<file path="src/rtl/spi_slave_ctrl.sv">
// spi_slave_ctrl: SPI slave transaction controller.
// Decodes the command byte, then sequences address, write-data and read-data
// phases, driving single-cycle strobes toward the datapath / register file.
// Optional macro SPI_CTRL_ERR_EN: adds a sticky protocol-error flag on Err
// (master overrun in DONE, or SS rising mid-transaction). Without it Err is 0.
module spi_slave_ctrl #(
   parameter int WIDTH = 8,
   parameter int LEN_W = WIDTH - 2
) (
   input  logic             SCLK,
   input  logic             RST,
   input  logic             SS,
   input  logic             counter_tick,
   input  logic [WIDTH-1:0] Data_sh,
   output logic             Address_en,
   output logic             Wr_Data_en,
   output logic             incr_sel,
   output logic             Rd_EN,
   output logic             Load_rd,
   output logic             Busy,
   output logic             Err
);

   typedef enum logic [2:0] {
      IDLE, CMD, ADDR, WR_DATA, WR_INC, RD_DUMMY, RD_DATA, DONE
   } state_t;

   localparam logic [LEN_W-1:0] REM_ONE = LEN_W'(1);

   state_t           state;
   logic             cmd_wr;
   logic [LEN_W-1:0] remaining;
   logic [1:0]       phase;   // cycles since last tick, 1 = cycle after tick, saturates at 3
   logic             live;    // out of reset and selected: strobes allowed

   assign live = RST & ~SS;

   // Transaction sequencing: command latch, byte countdown, intra-byte phase.
   always_ff @(posedge SCLK) begin
      if (!RST) begin
         state     <= IDLE;
         cmd_wr    <= 1'b0;
         remaining <= '0;
         phase     <= 2'd0;
      end else if (SS) begin
         // Deselect abandons everything, including a partial byte.
         state <= IDLE;
         phase <= 2'd0;
      end else begin
         if (counter_tick)
            phase <= 2'd1;
         else if (phase != 2'd3)
            phase <= phase + 2'd1;
         case (state)
            IDLE:     state <= CMD;
            CMD: if (counter_tick) begin
               cmd_wr    <= Data_sh[WIDTH-1];
               // Remaining = N-1: len for a burst, zero for a single byte.
               remaining <= Data_sh[WIDTH-2] ? Data_sh[LEN_W-1:0] : '0;
               state     <= ADDR;
            end
            ADDR: if (counter_tick)
               state <= cmd_wr ? WR_DATA : RD_DUMMY;
            WR_DATA: if (counter_tick)
               state <= (remaining == '0) ? DONE : WR_INC;
            WR_INC: begin
               remaining <= remaining - REM_ONE;
               state     <= WR_DATA;
            end
            RD_DUMMY: if (counter_tick)
               state <= RD_DATA;
            RD_DATA: if (counter_tick) begin
               if (remaining == '0)
                  state <= DONE;
               else
                  remaining <= remaining - REM_ONE;
            end
            DONE:     state <= DONE;
            default:  state <= IDLE;
         endcase
      end
   end

   // Strobe decode from registered state/phase and the current tick.
   always_comb begin
      Address_en = 1'b0;
      Wr_Data_en = 1'b0;
      incr_sel   = 1'b0;
      Rd_EN      = 1'b0;
      Load_rd    = 1'b0;
      if (live) begin
         case (state)
            ADDR:    Address_en = counter_tick;
            WR_DATA: Wr_Data_en = counter_tick;
            // One cycle after Wr_Data_en so the registered write uses the old address.
            WR_INC:  incr_sel   = 1'b1;
            RD_DUMMY: begin
               // First read fetches the addressed register without incrementing.
               Rd_EN   = (phase == 2'd1) & ~counter_tick;
               Load_rd = counter_tick;
            end
            RD_DATA: if (remaining != '0) begin
               // Bump address, then fetch, so the next byte is ready by the tick.
               incr_sel = (phase == 2'd1) & ~counter_tick;
               Rd_EN    = (phase == 2'd2) & ~counter_tick;
               Load_rd  = counter_tick;
            end
            default: ;
         endcase
      end
   end

   assign Busy = RST & (state != IDLE);

`ifdef SPI_CTRL_ERR_EN
   logic err_q;

   // Sticky error: overrun tick in DONE or deselect mid-transaction.
   always_ff @(posedge SCLK) begin
      if (!RST)
         err_q <= 1'b0;
      else if (state == IDLE && !SS)
         err_q <= 1'b0;
      else if ((state == DONE && counter_tick) ||
               (SS && (state inside {ADDR, WR_DATA, WR_INC, RD_DUMMY, RD_DATA})))
         err_q <= 1'b1;
   end

   assign Err = RST & err_q;
`else
   assign Err = 1'b0;
`endif

endmodule

</file>
<file path="config.mk">
export PLATFORM = ihp-sg13g2
export DESIGN_NAME = spi_slave_ctrl
export DESIGN_NICKNAME = d
export VERILOG_FILES = /design/src/rtl/spi_slave_ctrl.sv
export SDC_FILE = /design/constraint.sdc
export NUM_CORES = 1
export LEC_CHECK = 0
export BUFFER_PORTS_ARGS = -buffer_cell sg13g2_buf_2
export CORE_AREA = 24 24 87 90
export DETAILED_ROUTE_END_ITERATION = 10
export DIE_AREA = 0 0 111 114
export SLEW_MARGIN = 20
export SYNTH_ARGS = -nofsm -noshare
export SYNTH_HDL_FRONTEND = slang
export SYNTH_SLANG_ARGS = --single-unit
</file>
<file path="constraint.sdc">
create_clock -name SCLK -period 1.3 [get_ports SCLK]
set_input_delay 0.26 -clock SCLK [delete_from_list [all_inputs] [get_ports SCLK]]
set_output_delay 0.26 -clock SCLK [all_outputs]
set_load 0.02 [all_outputs]
</file>
<file path="ihp-sg13g2_excerpts/config.mk">
# Excerpt of ihp-sg13g2/config.mk
# The design's config.mk overrides what is set with ?=.
export DONT_USE_CELLS += \
sg13g2_lgcp_1 \
sg13g2_sighold \
sg13g2_slgcp_1 \
sg13g2_dfrbp_2
export MIN_ROUTING_LAYER    ?= Metal2
export MAX_ROUTING_LAYER    ?= Metal5
</file>
<file path="ihp-sg13g2_excerpts/tech.lef">
# Excerpt of ihp-sg13g2/lef/sg13g2_tech.lef
LAYER Metal1
  TYPE ROUTING ;
  DIRECTION HORIZONTAL ;
  PITCH 0.42 ;
  WIDTH 0.16 ;
END Metal1
LAYER Metal2
  TYPE ROUTING ;
  DIRECTION VERTICAL ;
  PITCH 0.48 ;
  WIDTH 0.20 ;
END Metal2
LAYER Metal3
  TYPE ROUTING ;
  DIRECTION HORIZONTAL ;
  PITCH 0.42 ;
  WIDTH 0.20 ;
END Metal3
LAYER Metal4
  TYPE ROUTING ;
  DIRECTION VERTICAL ;
  PITCH 0.48 ;
  WIDTH 0.20 ;
END Metal4
LAYER Metal5
  TYPE ROUTING ;
  DIRECTION HORIZONTAL ;
  PITCH 0.42 ;
  WIDTH 0.20 ;
END Metal5
# Excerpt of ihp-sg13g2/lef/sg13g2_stdcell.lef
SITE CoreSite
  CLASS CORE ;
  SIZE 0.48 BY 3.78 ;
END CoreSite
</file>
<file path="ihp-sg13g2_excerpts/setRC.tcl">
# Excerpt of ihp-sg13g2/setRC.tcl
# Resistance in kohm and capacitance in pF, per um of wire. Final timing uses extracted values instead.
set_layer_rc -layer Metal2 -resistance 2.53519E-03 -capacitance 1.69121E-04
set_layer_rc -layer Metal3 -resistance 1.54329E-03 -capacitance 1.82832E-04
set_layer_rc -layer Metal4 -resistance 6.31424E-04 -capacitance 1.66454E-04
set_layer_rc -layer Metal5 -resistance 6.84051E-04 -capacitance 8.57431E-05
set_wire_rc -signal -resistance 2.07259E-03 -capacitance 1.73072E-04
set_wire_rc -clock -resistance 2.48603E-03 -capacitance 1.44812E-04
</file>
<file path="ihp-sg13g2_excerpts/cells.lib">
/* Excerpt of the cell library that the flow read, with its values unchanged. Cells: for some kinds
   of gate, the type with the most instances after synthesis of run 1. It also covers part of the
   worst setup path after synthesis of run 1. Some of that path's arcs have their delay table, with
   only the index points near the path's slews and loads. Where several tables fit an arc's edges,
   the slowest sets its delay; tables that set no delay on this path are left out. Further tables
   are examples, with their first few index points only. Everything else is left out. */
/* ihp-sg13g2/lib/sg13g2_stdcell_typ_1p20V_25C.lib */
library (sg13g2_stdcell_typ_1p20V_25C) {
  delay_model : table_lookup;
  capacitive_load_unit (1,pf);
  leakage_power_unit : "1pW";
  time_unit : "1ns";
  voltage_unit : "1V";
  nom_temperature : 25;
  nom_voltage : 1.2;
  operating_conditions (sg13g2_stdcell_typ_1p20V_25C) {
    process : 1;
    temperature : 25;
    voltage : 1.2;
  }
  lu_table_template (TIMING_DELAY_7x7ds1) {
    variable_1 : input_net_transition;
    variable_2 : total_output_net_capacitance;
  }
  power_lut_template (passive_POWER_7x1ds1) {
    variable_1 : input_transition_time;
  }
  cell (sg13g2_a21oi_1) {
    area : 9.072;
    cell_leakage_power : 114.477;
    pin (Y) {
      direction : "output";
      function : "!((A1*A2)+B1)";
      max_capacitance : 0.3;
      timing () {
        related_pin : "B1";
        timing_sense : negative_unate;
        timing_type : combinational;
        when : "(A1 * !A2)";
        cell_fall (TIMING_DELAY_7x7ds1) {
          index_1 ("0.0186, 0.0966");
          index_2 ("0.001, 0.0234");
          values ( \
            "0.0222611, 0.0743531", \
            "0.0440485, 0.120523" \
          );
        }
      }
    }
    pin (A1) {
      direction : "input";
      capacitance : 0.00301392;
    }
    pin (A2) {
      direction : "input";
      capacitance : 0.00304949;
    }
    pin (B1) {
      direction : "input";
      capacitance : 0.00287829;
    }
  }
  cell (sg13g2_buf_1) {
    area : 7.2576;
    pin (X) {
      direction : "output";
      function : "A";
      max_capacitance : 0.3;
      timing () {
        related_pin : "A";
        timing_sense : positive_unate;
        timing_type : combinational;
        cell_fall (TIMING_DELAY_7x7ds1) {
          index_1 ("0.0186, 0.0966");
          index_2 ("0.001, 0.0234, 0.039");
          values ( \
            "0.0526983, 0.107891, 0.142774", \
            "0.0854813, 0.142136, 0.177085" \
          );
        }
      }
    }
    pin (A) {
      direction : "input";
      capacitance : 0.00226339;
    }
  }
  cell (sg13g2_dfrbpq_1) {
    area : 48.9888;
    cell_leakage_power : 510.516;
    pin (Q) {
      direction : "output";
      function : "IQ";
      max_capacitance : 0.3;
    }
    pin (CLK) {
      direction : "input";
      capacitance : 0.00276968;
      internal_power () {
        rise_power (passive_POWER_7x1ds1) {
          index_1 ("0.0186, 0.0966, 0.174");
          values ( \
            "0.0110468, 0.0106605, 0.0106869" \
          );
        }
      }
    }
    pin (D) {
      direction : "input";
      capacitance : 0.00141962;
    }
    pin (RESET_B) {
      direction : "input";
      capacitance : 0.00508666;
    }
    ff (IQ,IQN) {
      clear : "RESET_B'";
      clocked_on : "CLK";
      next_state : "D";
    }
  }
  cell (sg13g2_inv_1) {
    area : 5.4432;
    pin (Y) {
      direction : "output";
      function : "!(A)";
      max_capacitance : 0.3;
      timing () {
        related_pin : "A";
        timing_sense : negative_unate;
        timing_type : combinational;
        cell_rise (TIMING_DELAY_7x7ds1) {
          index_1 ("0.0186, 0.0966");
          index_2 ("0.001, 0.0234, 0.039");
          values ( \
            "0.0205647, 0.0848969, 0.128137", \
            "0.0398334, 0.127379, 0.172342" \
          );
        }
      }
    }
    pin (A) {
      direction : "input";
      capacitance : 0.00286745;
    }
  }
  cell (sg13g2_nor2_1) {
    area : 7.2576;
    cell_leakage_power : 82.9235;
    pin (Y) {
      direction : "output";
      function : "!(A+B)";
      max_capacitance : 0.3;
    }
    pin (A) {
      direction : "input";
      capacitance : 0.00304068;
    }
    pin (B) {
      direction : "input";
      capacitance : 0.00291906;
    }
  }
  cell (sg13g2_nor3_1) {
    area : 9.072;
    pin (Y) {
      direction : "output";
      function : "!(A+B+C)";
      max_capacitance : 0.3;
      timing () {
        related_pin : "C";
        timing_sense : negative_unate;
        timing_type : combinational;
        cell_rise (TIMING_DELAY_7x7ds1) {
          index_1 ("0.0186, 0.0966");
          index_2 ("0.001, 0.0234");
          values ( \
            "0.05497, 0.255903", \
            "0.079928, 0.28532" \
          );
        }
      }
    }
    pin (A) {
      direction : "input";
      capacitance : 0.00301098;
    }
    pin (B) {
      direction : "input";
      capacitance : 0.00302226;
    }
    pin (C) {
      direction : "input";
      capacitance : 0.00289876;
    }
  }
  cell (sg13g2_o21ai_1) {
    area : 9.072;
    cell_leakage_power : 126.64;
    pin (Y) {
      direction : "output";
      function : "!((A1+A2)*B1)";
      max_capacitance : 0.3;
    }
    pin (A1) {
      direction : "input";
      capacitance : 0.00337155;
    }
    pin (A2) {
      direction : "input";
      capacitance : 0.0033406;
    }
    pin (B1) {
      direction : "input";
      capacitance : 0.00320963;
    }
  }
}
</file>
* Yosys cells after proc, flatten, opt, wreduce, memory -nomap -nowiden
Cells that the tools add are included.
** Storage, ports and cells
- Bits in registers :: 12
- Input port bits :: 12
- Output and inout bits :: 7
** Operators by class
- Add/subtract/negate cells :: 2
- Eq/ne operators :: 17
- Multiplexer cells :: 29
- Bitwise gates (word level) :: 7
- Reductions and logical operators :: 11
** Operators with widths (count)
- $mux 6 :: 4
- $pmux 3 s8 :: 1
- $mux 3 :: 7
- $pmux 6 s3 :: 1
- $ne 2x2->1 const B :: 8
- $eq 3x3->1 const B :: 4
- $mux 1 :: 12
- $eq 3x2->1 const B :: 2
- $logic_not 6->1 :: 1
- $pmux 1 s2 :: 3
- $reduce_and 6->1 :: 1
- $reduce_bool 3->1 :: 2
- $reduce_bool 6->1 :: 1
- $sub 6x1->6 const B :: 1
- $reduce_and 5->1 :: 1
- $and 1x1->1 :: 4
- $eq 3x1->1 const B :: 1
- $logic_not 3->1 :: 1
- $not 1->1 :: 3
- $reduce_and 3->1 :: 1
- $reduce_or 3->1 :: 1
- $add 2x1->2 const B :: 1
- $eq 2x1->1 const B :: 1
- $eq 2x2->1 const B :: 1
- 3 further kinds :: 3

* Depth between registers and ports, before layout
Gate-level depths: netlist of run 1.
- Word-level depth :: 5
- Depth in mapped cells :: 7
- Mapped depth without buffers :: 5

* Worst setup path before layout of run 1
OpenSTA, ideal clock, no wires.
- Kind :: register to output
- Start point :: register state[1]
- End point :: output Rd_EN
- Data arrival time :: 0.850 ns
- Required time :: 1.040 ns
- Slack :: 0.190 ns
- Stages on the path, launching flop included :: 7
- Buffers on the path :: 1
- Path through :: dfrbpq_1 > buf_1 > inv_1 > nand2_1 > nor3_1 > a21oi_1 > nor4_1
** Between the ends
- Longest elaborated chain between the ends :: 3
- Elaborated cells between the ends (all ways) :: 4
- Classes of those cells :: eq/ne: 2; mux: 2
** Ends and longest elaborated chain
- from (decl) :: line 30 : state_t state;
- from (signal assigned) :: line 63 : state <= cmd_wr ? WR_DATA : RD_DUMMY;
- from (signal assigned) :: line 65 : state <= (remaining == '0) ? DONE : WR_INC;
- $eq 3x3->1 :: line 92 : case (state)
- $pmux 1 s2 * :: line 92
- $mux 1 * :: line 91 : if (live) begin
- to (decl) :: line 18 : output logic Rd_EN,
Every way passes the cells marked *; elsewhere a longest branch is shown, timed or not.

* Final worst setup path of run 1
- Start point :: register remaining[1]
- End point :: output Rd_EN
** Between the ends
- Longest elaborated chain between the ends :: 4
** Ends and longest elaborated chain
- from (decl) :: line 32 : logic [LEN_W-1:0] remaining;
- from (signal assigned) :: line 59 : remaining <= Data_sh[WIDTH-2] ? Data_sh[LEN_W-1:0] : '0;
- from (signal assigned) :: line 67 : remaining <= remaining - REM_ONE;
- from (signal assigned) :: line 76 : remaining <= remaining - REM_ONE;
- $reduce_bool 6->1 :: line 102 : RD_DATA: if (remaining != '0) begin
- $mux 1 :: line 102
- $pmux 1 s2 :: line 92
- $mux 1 :: line 91
Every way passes these cells.

* Cells and area after synthesis of run 1, for the excerpt's cell types
** Cells by type
- a21oi_1 :: count 16, total area 145.2 um^2
- nor2_1 :: count 13, total area 94.3 um^2
- dfrbpq_1 :: count 12, total area 587.9 um^2
- nor3_1 :: count 10, total area 90.7 um^2
- o21ai_1 :: count 10, total area 90.7 um^2
- inv_1 :: count 6, total area 32.7 um^2
- buf_1 :: count 2, total area 14.5 um^2
- other types (19) :: count 47, total area 488.0 um^2
- all cells :: count 116, total area 1544.0 um^2

* Worst setup path after synthesis of run 1, arc by arc
OpenSTA, ideal clock, no wires.
** Launch
- Kind :: register to output
- Clock arrival at the launching flip-flop :: 0.0000 ns
** Arc by arc
- dfrbpq_1 :: timing arc CLK->Q, edges rise->fall, input slew 0.0000 ns, load 0.0022 pF, arc delay 0.1483 ns
- buf_1 :: timing arc A->X, edges fall->fall, input slew 0.0180 ns, load 0.0262 pF, arc delay 0.1139 ns
- inv_1 :: timing arc A->Y, edges fall->rise, input slew 0.0882 ns, load 0.0088 pF, arc delay 0.0675 ns
- nand2_1 :: timing arc A->Y, edges rise->fall, input slew 0.0562 ns, load 0.0090 pF, arc delay 0.0778 ns
- nor3_1 :: timing arc C->Y, edges fall->rise, input slew 0.0679 ns, load 0.0030 pF, arc delay 0.0885 ns
- a21oi_1 :: timing arc B1->Y, edges rise->fall, input slew 0.0841 ns, load 0.0027 pF, arc delay 0.0462 ns
- nor4_1 :: timing arc D->Y, edges fall->rise, input slew 0.0446 ns, load 0.0200 pF, arc delay 0.3082 ns
** At the end point
- Data arrival time :: 0.8505 ns
- Required time :: 1.0400 ns
- Slack :: 0.1895 ns

==> results of run 1 <==
## cell usage in the layout (no fill, tap or decap)
master / instances
buf_2: 21
a21oi_1: 15
nor2_1: 13
tiehi: 12
buf_1: 11
nor3_1: 10
o21ai_1: 10
nand2b_1: 8
dfrbpq_1: 7
inv_1: 6
nand2_1: 6
dfrbpq_2: 5
and2_1: 4
nand3_1: 3
a21o_1: 3
nor4_2: 2
nand2_2: 2
nand3b_1: 2
a22oi_1: 2
nand2b_2: 1
a21oi_2: 1
nor2b_1: 1
nor4_1: 1
a21o_2: 1
xnor2_1: 1
mux2_1: 1
or3_2: 1
nand4_1: 1
tielo: 1
## what timing repair did
action,CTS,global route
resized for setup,2,8
endpoints found under the setup margin,3,4
pin swaps,0,1
setup buffers,0,2
## through the flow
stage               hold WS [ns]  cell area (um2)  power (mW)  worst slack [ns]
floorplan                 0.2928             1624      0.5714            0.1895
global placement          0.3009             1776      0.5950            0.1468
detailed placement        0.3171             1776      0.5971            0.1333
CTS                       0.2491             1809      0.7198         0.0001117
global route              0.2434             1858      0.7510          0.003148
finish                    0.2571             1858      0.7205           0.08261
## cells by family (layout without fill, tap and decap cells)
logic type	count (synthesis)	count (layout)	synth area share
flip-flops	12	12	0.3807
XOR/XNOR	1	1	0.009401
AND/OR/NAND/NOR	55	55	0.3185
multiplexers	1	1	0.01175
AO/OA/AOI/OAI	32	32	0.2009
other	2	13	0.009401
buffers and inverters	13	38	0.06933
## final cells by class
class	instances	area [um2]
tie cells	13	94.35
repair buffers	29	243.1
multi-input cells	89	863.7
inverters	6	32.66
clock buffers	3	27.22
fillers	239	1945
flip-flops and latches	12	596.9
## layer usage
layer   routed length (um)  up-vias
Metal1                   -      464
Metal2                1734      385
Metal3                1385       40
Metal4                 189        0
Metal5                   0        -
## power groups by stage
stage / clock [mW] / sequential (mW) / combinational (mW)
global placement: 0 / 0.521 / 0.0742
global route: 0.147 / 0.512 / 0.0922
detailed placement: 0 / 0.521 / 0.0757
finish: 0.125 / 0.513 / 0.0821
floorplan: 0 / 0.518 / 0.0536
CTS: 0.132 / 0.511 / 0.0766
## worst max-delay path by stage
stage	slack, ns	start	end	depth (start not counted)
6_report	0.08	remaining[1]	Rd_EN	6
5_1_grt	0.003	state[1]	Rd_EN	6
4_1_cts	0.0001	remaining[0]	incr_sel	5
3_5_place_dp	0.13	SS	Rd_EN	4
3_3_place_gp	0.15	SS	Rd_EN	4
2_1_floorplan	0.19	state[1]	Rd_EN	6
## worst max-delay path, cell delays in order, from the launching register on
cell,delay (ns)
dfrbpq_2,0.21
nor4_2,0.13
buf_2,0.13
a21oi_2,0.06
a21oi_1,0.10
nor4_2,0.05
buf_2,0.10
## state kept, by name (all words and copies together), names as in the netlist
| name | count |
|---|---|
| state | 3 |
| remaining | 6 |
| cmd_wr | 1 |
| phase | 2 |
==> results.yml, run 1 <==
run_status:
  outcome: "finished, final reports clean"
pwr:
  share_comb_of_total_power: 0.114
  power_switching_share: 0.1836
  p_leak_nw: 126.7
  clock_share_of_power: 0.174
  p_seq_frac: 0.712
  power_density_nw_per_um2: 387.8
  intPower_uw: 588.1
  net-switching-power_uw: 132.3
  power.ir.vdd_worst_v: 0.004600
sta:
  fanout_violations: 0
  worst_slew_pin_slew_ns: 0.2401
  finalCriticalPeriod_ns: 1.217
  timing.final.max_slew_violations: 0
  headroom_to_the_max_slew_limit: 0.9042
  fin_crit_sh: 0.9365
  fmax_mhz: 821.4
  worst_clock_skew_ns: 0.006504
  rsz0062_at_grt: "false"
  fin_tns_setup_ns: 0
  finalHoldViolations: 0
  setup_violations: 0
clock_network:
  cts.sinks: 12
  num_cts_buffers: 3
  clockRootBuffer: "buf_2"
  htree_num_levels: 1
  cts.hold.buffers_added: 0
  clock_transition_at_the_register_clock_pins_on_the_worst_setup_and_hold_paths_after_cts_ns: 0.07
  cts_buffer_depth: 2
  clock_tree_from_tritoncts: "done"
  insertion_delay_ns: 0.17
routing:
  detail-route-antenna-nets: 0
  finalWirelength_mm: 3.310
  drt_drc_violations_left: 0
  wire_per_inst_um: 21.78
  num_vias: 889
  drt_pass_1_iters: 4
  detail_route.vias_per_cell: 5.849
  drt_iter0_drc: 96
setup_path:
  crit-reg2reg-launch: "remaining[1]"
  critical_path.endpoint_type: "output port"
  timing.critical_path.fanout_max: 4
  crit_start_category: "register"
  setup.reg_to_reg.worst_slack_ns: 0.13
  worst-setup-path-type: "reg -> out"
  r2r_cells: 7
  reg_to_reg_endpoint: "remaining[5]"
  critical_path_required_ns: 1.04
  cp.arrival_ns: 0.96
global_routing:
  grt_use_metal4: 0
  globalRoutemetal2Util: 0.1053
  grt_max_degree: 9
  initial_antenna_violation_count: 0
  grt_util_all_layers: 0.03846
  grt_first_pass_wirelength_mm: 5.313
  grt.busiest_layer: "Metal2"
  grt.metal3_usage: 0.05541
  grt_overflow: 0
  number_of_global_route_vias_before_repair: 863
place:
  gpl.final_weighted_congestion: 0.4899
  detailedPlacementHpwl_mm: 2.692
  placement.io_buffers: 17
  numPlacedInstances: 147
floorplan:
  die_height_um: 114
  die_width_um: 111
  die-area_um2: 12650
  std_cell_rows: 16
  core_region_area_um2: 3803
  starting_utilization_of_the_core_area: 0.4060
  well_tap_count: 0
  top_level_ports: 19
finish:
  post_layout_instance_count_excluding_filler_cells: 152
  antenna_cells: 0
  area.growth.synth_to_final_pct: 20.33
  final_nets: 166
  utilization: 0.4886
  final_layout_size_suffix_gt1_frac: 0.2237
hold_path:
  min_path_type: "in -> reg"
  hold_start: "RST"
  whs_path_depth: 2
  end_point_of_the_worst_hold_path: "cmd_wr"
synthesis:
  netlist_area_um2: 1544
  postSynthAreaPerCell_um2: 13.31
  synth_cell_types: 26
  synthCells: 116
  synth_sequential_area_ratio: 0.3807
  yosys_register_bits: 12
  postSynth.topFlopCell: "dfrbpq_1"
  yosys-top-cells-area: "dfrbpq_1, a21oi_1, nor2_1"
  synth.largest_area_cell: "dfrbpq_1"
  synth.top_cells.by_count: "a21oi_1, nor2_1, dfrbpq_1"
  synth.top_cell.area_share: 0.3807
  ys.warnings.count: 1
  synth_most_common_cell: "a21oi_1"
job:
  cap_violations: 0
Note: power is estimated with default switching activity, not from simulation.
==> run 2: changes to the inputs <==
--- a/config.mk
+++ b/config.mk
@@ -9,6 +9,7 @@
 export CORE_AREA = 24 24 87 90
 export DETAILED_ROUTE_END_ITERATION = 10
 export DIE_AREA = 0 0 111 114
+export RECOVER_POWER = 50
 export SLEW_MARGIN = 20
 export SYNTH_ARGS = -nofsm -noshare
 export SYNTH_HDL_FRONTEND = slang
==> run 2 against run 1 <==
  * Via count is 0.22% lower
  * Critical path type unchanged
  * Total power hardly changed
  * Utilization hardly changed
  * Sequential power hardly changed
  * Fmax hardly changed
  * Register-to-register slack hardly changed
  * Worst setup slack hardly changed
  * Clock power hardly changed
  * Die area stayed put
==> results.yml, run 2 (synthesis gave the netlist of run 1 again) <==
routing:
  wire_per_inst_um: 21.81
  drt_iter0_drc: 96
  num_vias: 887
  drt_pass_1_iters: 4
  detail_route.vias_per_cell: 5.836
  route.layer.metal2.wl_mm: 1.763
  drt_drc_violations_left: 0
  wl_metal3_mm: 1.379
  detail-route-antenna-nets: 0
  finalWirelength_mm: 3.315
  metal4WireLength_um: 172
finish:
  final_layout_size_suffix_gt1_frac: 0.2171
  antenna_cells: 0
  area_of_all_placed_cells_without_fillers_um2: 1856
  sequential_cell_area_um2: 596.9
  n_fill_cell: 240
  multi_input_comb_area_um2: 863.7
  layout.cells.most_common_list: "buf_2, a21oi_1, nor2_1"
  largest_registers: "remaining (6), state (3), phase (2)"
  layout.cells.most_common: "buf_2"
  area.growth.synth_to_final_pct: 20.21
  final_nets: 166
  largest-register: "remaining"
  largest_register_ff_count: 6
job:
  cap_violations: 0
place:
  gpl.final_weighted_congestion: 0.4899
  detailedPlacementHpwl_mm: 2.692
  dpl_cell_area_um2: 1776
  placement.io_buffers: 17
setup_path:
  critical_path.cell_chain: "nor4_2, buf_2, a21oi_2, a21oi_1, nor4_2, buf_2"
  critical_path.endpoint_type: "output port"
  crit-reg2reg-launch: "remaining[1]"
  critical_path.top_delay_family: "buffers and inverters"
  crit_start_category: "register"
  critical_path_required_ns: 1.04
  critPathMaxStageDelay_ns: 0.21
  timing.critical_path.fanout_max: 4
  cp.arrival_ns: 0.96
  crit_path_start: "remaining[1]"
  cp.buffers_inverters: 2
  cpMaxStageDelayCell: "dfrbpq_2"
  worst-setup-path-type: "reg -> out"
  setup.reg_to_reg.worst_slack_ns: 0.13
clock_network:
  insertion_delay_ns: 0.17
  cts_buffer_depth: 2
  clockRootBuffer: "buf_2"
  clock_tree_from_tritoncts: "done"
  num_cts_buffers: 3
  cts.sinks: 12
  clock_transition_at_the_register_clock_pins_on_the_worst_setup_and_hold_paths_after_cts_ns: 0.07
  htree_num_levels: 1
global_routing:
  grt_overflow: 0
  number_of_global_route_vias_before_repair: 863
  grt_max_degree: 9
  grt_util_all_layers: 0.03846
  grt_first_pass_wirelength_mm: 5.313
  initial_antenna_violation_count: 0
sta:
  headroom_to_the_max_slew_limit: 0.9042
  worst_clock_skew_ns: 0.006562
  fmax_mhz: 821.2
  fin_crit_sh: 0.9368
  setup_violations: 0
  fin_tns_setup_ns: 0
  timing.final.max_slew_violations: 0
  rsz0062_at_grt: "false"
  worst_slew_pin_slew_ns: 0.2401
  finalCriticalPeriod_ns: 1.218
  finalHoldViolations: 0
  fanout_violations: 0
hold_path:
  min_path_type: "in -> reg"
  hold_start: "RST"
pwr:
  power.ir.vdd_worst_v: 0.004600
  power_density_nw_per_um2: 388.0
  p_leak_nw: 126.6
floorplan:
  die_height_um: 114
  well_tap_count: 0
  die-area_um2: 12650
  core_region_area_um2: 3803
  starting_utilization_of_the_core_area: 0.4060
  std_cell_rows: 16
  die_width_um: 111
  top_level_ports: 19
run_status:
  outcome: "finished, final reports clean"
-- run 2: changes by cell type in the layout (fill, tap and decap cells not counted) --
cell | before | now
buf_1 | 11 | 12
buf_2 | 21 | 20
-- run 2: per-stage QoR --
step           instances  utilization  hold slack (ns)  setup WS (ns)  power, mW
2_1_floorplan        127            -           0.2928         0.1895     0.5714
3_3_place_gp         147       0.4671           0.3009         0.1468     0.5950
3_5_place_dp         147       0.4671           0.3171         0.1333     0.5971
4_1_cts              150       0.4757           0.2491      0.0001117     0.7198
5_1_grt              152       0.4881           0.2434       0.003148     0.7507
6_report             152       0.4881           0.2584        0.08222     0.7201
-- run 2: power by group --
group / switching [mW] / internal (mW)
clock network: 0.0788 / 0.0464
logic: 0.0467 / 0.0350
registers: 0.00679 / 0.506
-- run 2: final timing paths --
check | depth (start not counted) | endpoint
setup / recovery | 6 | Rd_EN
hold / removal | 2 | cmd_wr
setup reg to reg | 7 | remaining[5]
hold reg to reg | 2 | remaining[0]
-- run 2: final cells by class --
cell class	count	area share
Clock buffer	3	0.01466
Multi-Input combinational cell	89	0.4653
Tie cell	13	0.05083
Timing Repair Buffer	29	0.1300
Sequential cell	12	0.3216
Inverter	6	0.01760
-- run 2: layer usage --
layer,part of all wire,global-route usage,up-vias
Metal5,0,0,-
Metal1,-,-,464
Metal4,0.052,0,0
Metal2,0.53,0.1053,385
Metal3,0.42,0.05541,38
-- run 2: timing repair --
item                                    in CTS  in global routing
gates resized for setup                      2                  8
pin swaps                                    0                  1
setup buffers                                0                  2
endpoints found under the setup margin       3                  4
hold buffers                                 0                  0
==> run 3: changes to the inputs <==
--- a/config.mk
+++ b/config.mk
@@ -7,6 +7,7 @@
 export LEC_CHECK = 0
 export BUFFER_PORTS_ARGS = -buffer_cell sg13g2_buf_2
 export CORE_AREA = 24 24 87 90
+export CTS_BUF_LIST = sg13g2_buf_8
 export DETAILED_ROUTE_END_ITERATION = 10
 export DIE_AREA = 0 0 111 114
 export RECOVER_POWER = 50
==> run 3 against run 2 <==
  * Sequential cell count is the same
  * Final cell count shrank 0.66%
  * Clock skew shrank 0.0051 ns
  * Critical path depth is the same
  * Largest cell class unchanged
  * Largest power group unchanged
  * Critical endpoint is now incr_sel
==> results.yml, run 3 (synthesis gave the netlist of run 1 again) <==
place:
  detailedPlacementHpwl_mm: 2.692
  numPlacedInstances: 147
  gpl.final_weighted_congestion: 0.4899
  dpl_cell_area_um2: 1776
  placement.io_buffers: 17
global_routing:
  number_of_global_route_vias_before_repair: 862
  grt_util_all_layers: 0.03887
  grt_first_pass_wirelength_mm: 5.349
  initial_antenna_violation_count: 0
  grt_overflow: 0
  grt_max_degree: 9
floorplan:
  std_cell_rows: 16
  starting_utilization_of_the_core_area: 0.4060
  die_height_um: 114
  well_tap_count: 0
  die_width_um: 111
  top_level_ports: 19
  die-area_um2: 12650
  core_region_area_um2: 3803
hold_path:
  whs_path_depth: 2
  min_path_type: "in -> reg"
  hold_start: "RST"
  end_point_of_the_worst_hold_path: "cmd_wr"
pwr:
  power.ir.vdd_worst_v: 0.004370
  p_leak_nw: 126.4
  pnr_total_power_uw: 857.5
  power_density_nw_per_um2: 455.8
routing:
  drt_pass_1_iters: 4
  drt_drc_violations_left: 0
  num_vias: 901
  detail-route-antenna-nets: 0
  wire_per_inst_um: 21.72
  drt_iter0_drc: 70
  detail_route.vias_per_cell: 5.967
  finalWirelength_mm: 3.279
setup_path:
  critical_path.endpoint_type: "output port"
  crit_path_start: "remaining[2]"
  crit_start_category: "register"
  worst-setup-path-type: "reg -> out"
  r2r_cells: 7
  reg_to_reg_endpoint: "remaining[5]"
  setup.reg_to_reg.worst_slack_ns: 0.13
  cp.arrival_ns: 0.93
  critical_path_required_ns: 1.04
  crit-reg2reg-launch: "remaining[2]"
  timing.critical_path.fanout_max: 5
job:
  cap_violations: 0
clock_network:
  cts.sinks: 12
  clockRootBuffer: "buf_8"
  clock_transition_at_the_register_clock_pins_on_the_worst_setup_and_hold_paths_after_cts_ns: 0.03
  cts_buffer_depth: 2
  clock_tree_from_tritoncts: "done"
  htree_num_levels: 1
  num_cts_buffers: 3
  insertion_delay_ns: 0.13
sta:
  worst_clock_skew_ns: 0.001498
  fin_crit_sh: 0.9161
  fanout_violations: 0
  finalCriticalPeriod_ns: 1.191
  headroom_to_the_max_slew_limit: 0.9012
  finalHoldViolations: 0
  fmax_mhz: 839.7
  rsz0062_at_grt: "false"
  timing.hold.ws_ns: 0.3082
  setup_violations: 0
  fin_tns_setup_ns: 0
  timing.final.max_slew_violations: 0
  worst_slew_pin_slew_ns: 0.2477
finish:
  final_layout_size_suffix_gt1_frac: 0.1788
  layout.cells.most_common: "buf_2"
  antenna_cells: 0
  largest_registers: "remaining (6), state (3), phase (2)"
  final_nets: 165
  area.growth.synth_to_final_pct: 21.86
  post_layout_instance_count_excluding_filler_cells: 151
  largest_register_ff_count: 6
  area_of_all_placed_cells_without_fillers_um2: 1882
  largest-register: "remaining"
  layout.cells.most_common_list: "buf_2, a21oi_1, nor2_1"
run_status:
  outcome: "finished, final reports clean"
## run 3: layout make-up
type	instances	area [um2]
Clock buffer	3	70.76
Tie cell	13	94.35
Sequential cell	12	587.9
Timing Repair Buffer	28	232.2
Multi-Input combinational cell	89	863.7
Inverter	6	32.66
Fill cell	235	1921
## run 3: through the flow
| stage | utilization | worst slack (ns) |
|---|---|---|
| global placement | 0.4671 | 0.1468 |
| detailed placement | 0.4671 | 0.1333 |
| CTS | 0.4857 | 0.007986 |
| floorplan | - | 0.1895 |
| finish | 0.4948 | 0.1091 |
| global route | 0.4948 | 0.03061 |
## run 3: timing repair
item | CTS | global route
gates resized for setup | 0 | 6
hold buffers | 0 | 0
endpoints found under the setup margin | 0 | 3
setup buffers | 0 | 1
## run 3: power breakdown
part | total, mW | switching (mW) | internal (mW)
Clock | 0.260 | 0.0900 | 0.170
Combinational | 0.0802 | 0.0463 | 0.0338
Sequential | 0.517 | 0.00670 | 0.511
Total | 0.858 | 0.143 | 0.714
## run 3: how the worst max path moves through the flow
stage | to | slack (ns) | cells after the start
after detailed placement | Rd_EN | 0.13 | 4
final | incr_sel | 0.11 | 6
after global placement | Rd_EN | 0.15 | 4
after CTS | incr_sel | 0.008 | 5
after floorplan | Rd_EN | 0.19 | 6
after global routing | Address_en | 0.03 | 4
## run 3: layer usage
layer | up-vias | track usage | wire length, um
Metal3 | 39 | 0.05655 | 1370
Metal4 | 0 | 0 | 178
Metal2 | 398 | 0.1057 | 1729
Metal1 | 464 | - | -
Metal5 | - | 0 | 0
## run 3: critical path, cell delays in order (launching register included)
cell and delay (ns):
dfrbpq_1 0.21, nor4_2 0.13, buf_2 0.13, nand2_2 0.09
a21oi_1 0.08, nor3_1 0.05, buf_2 0.11
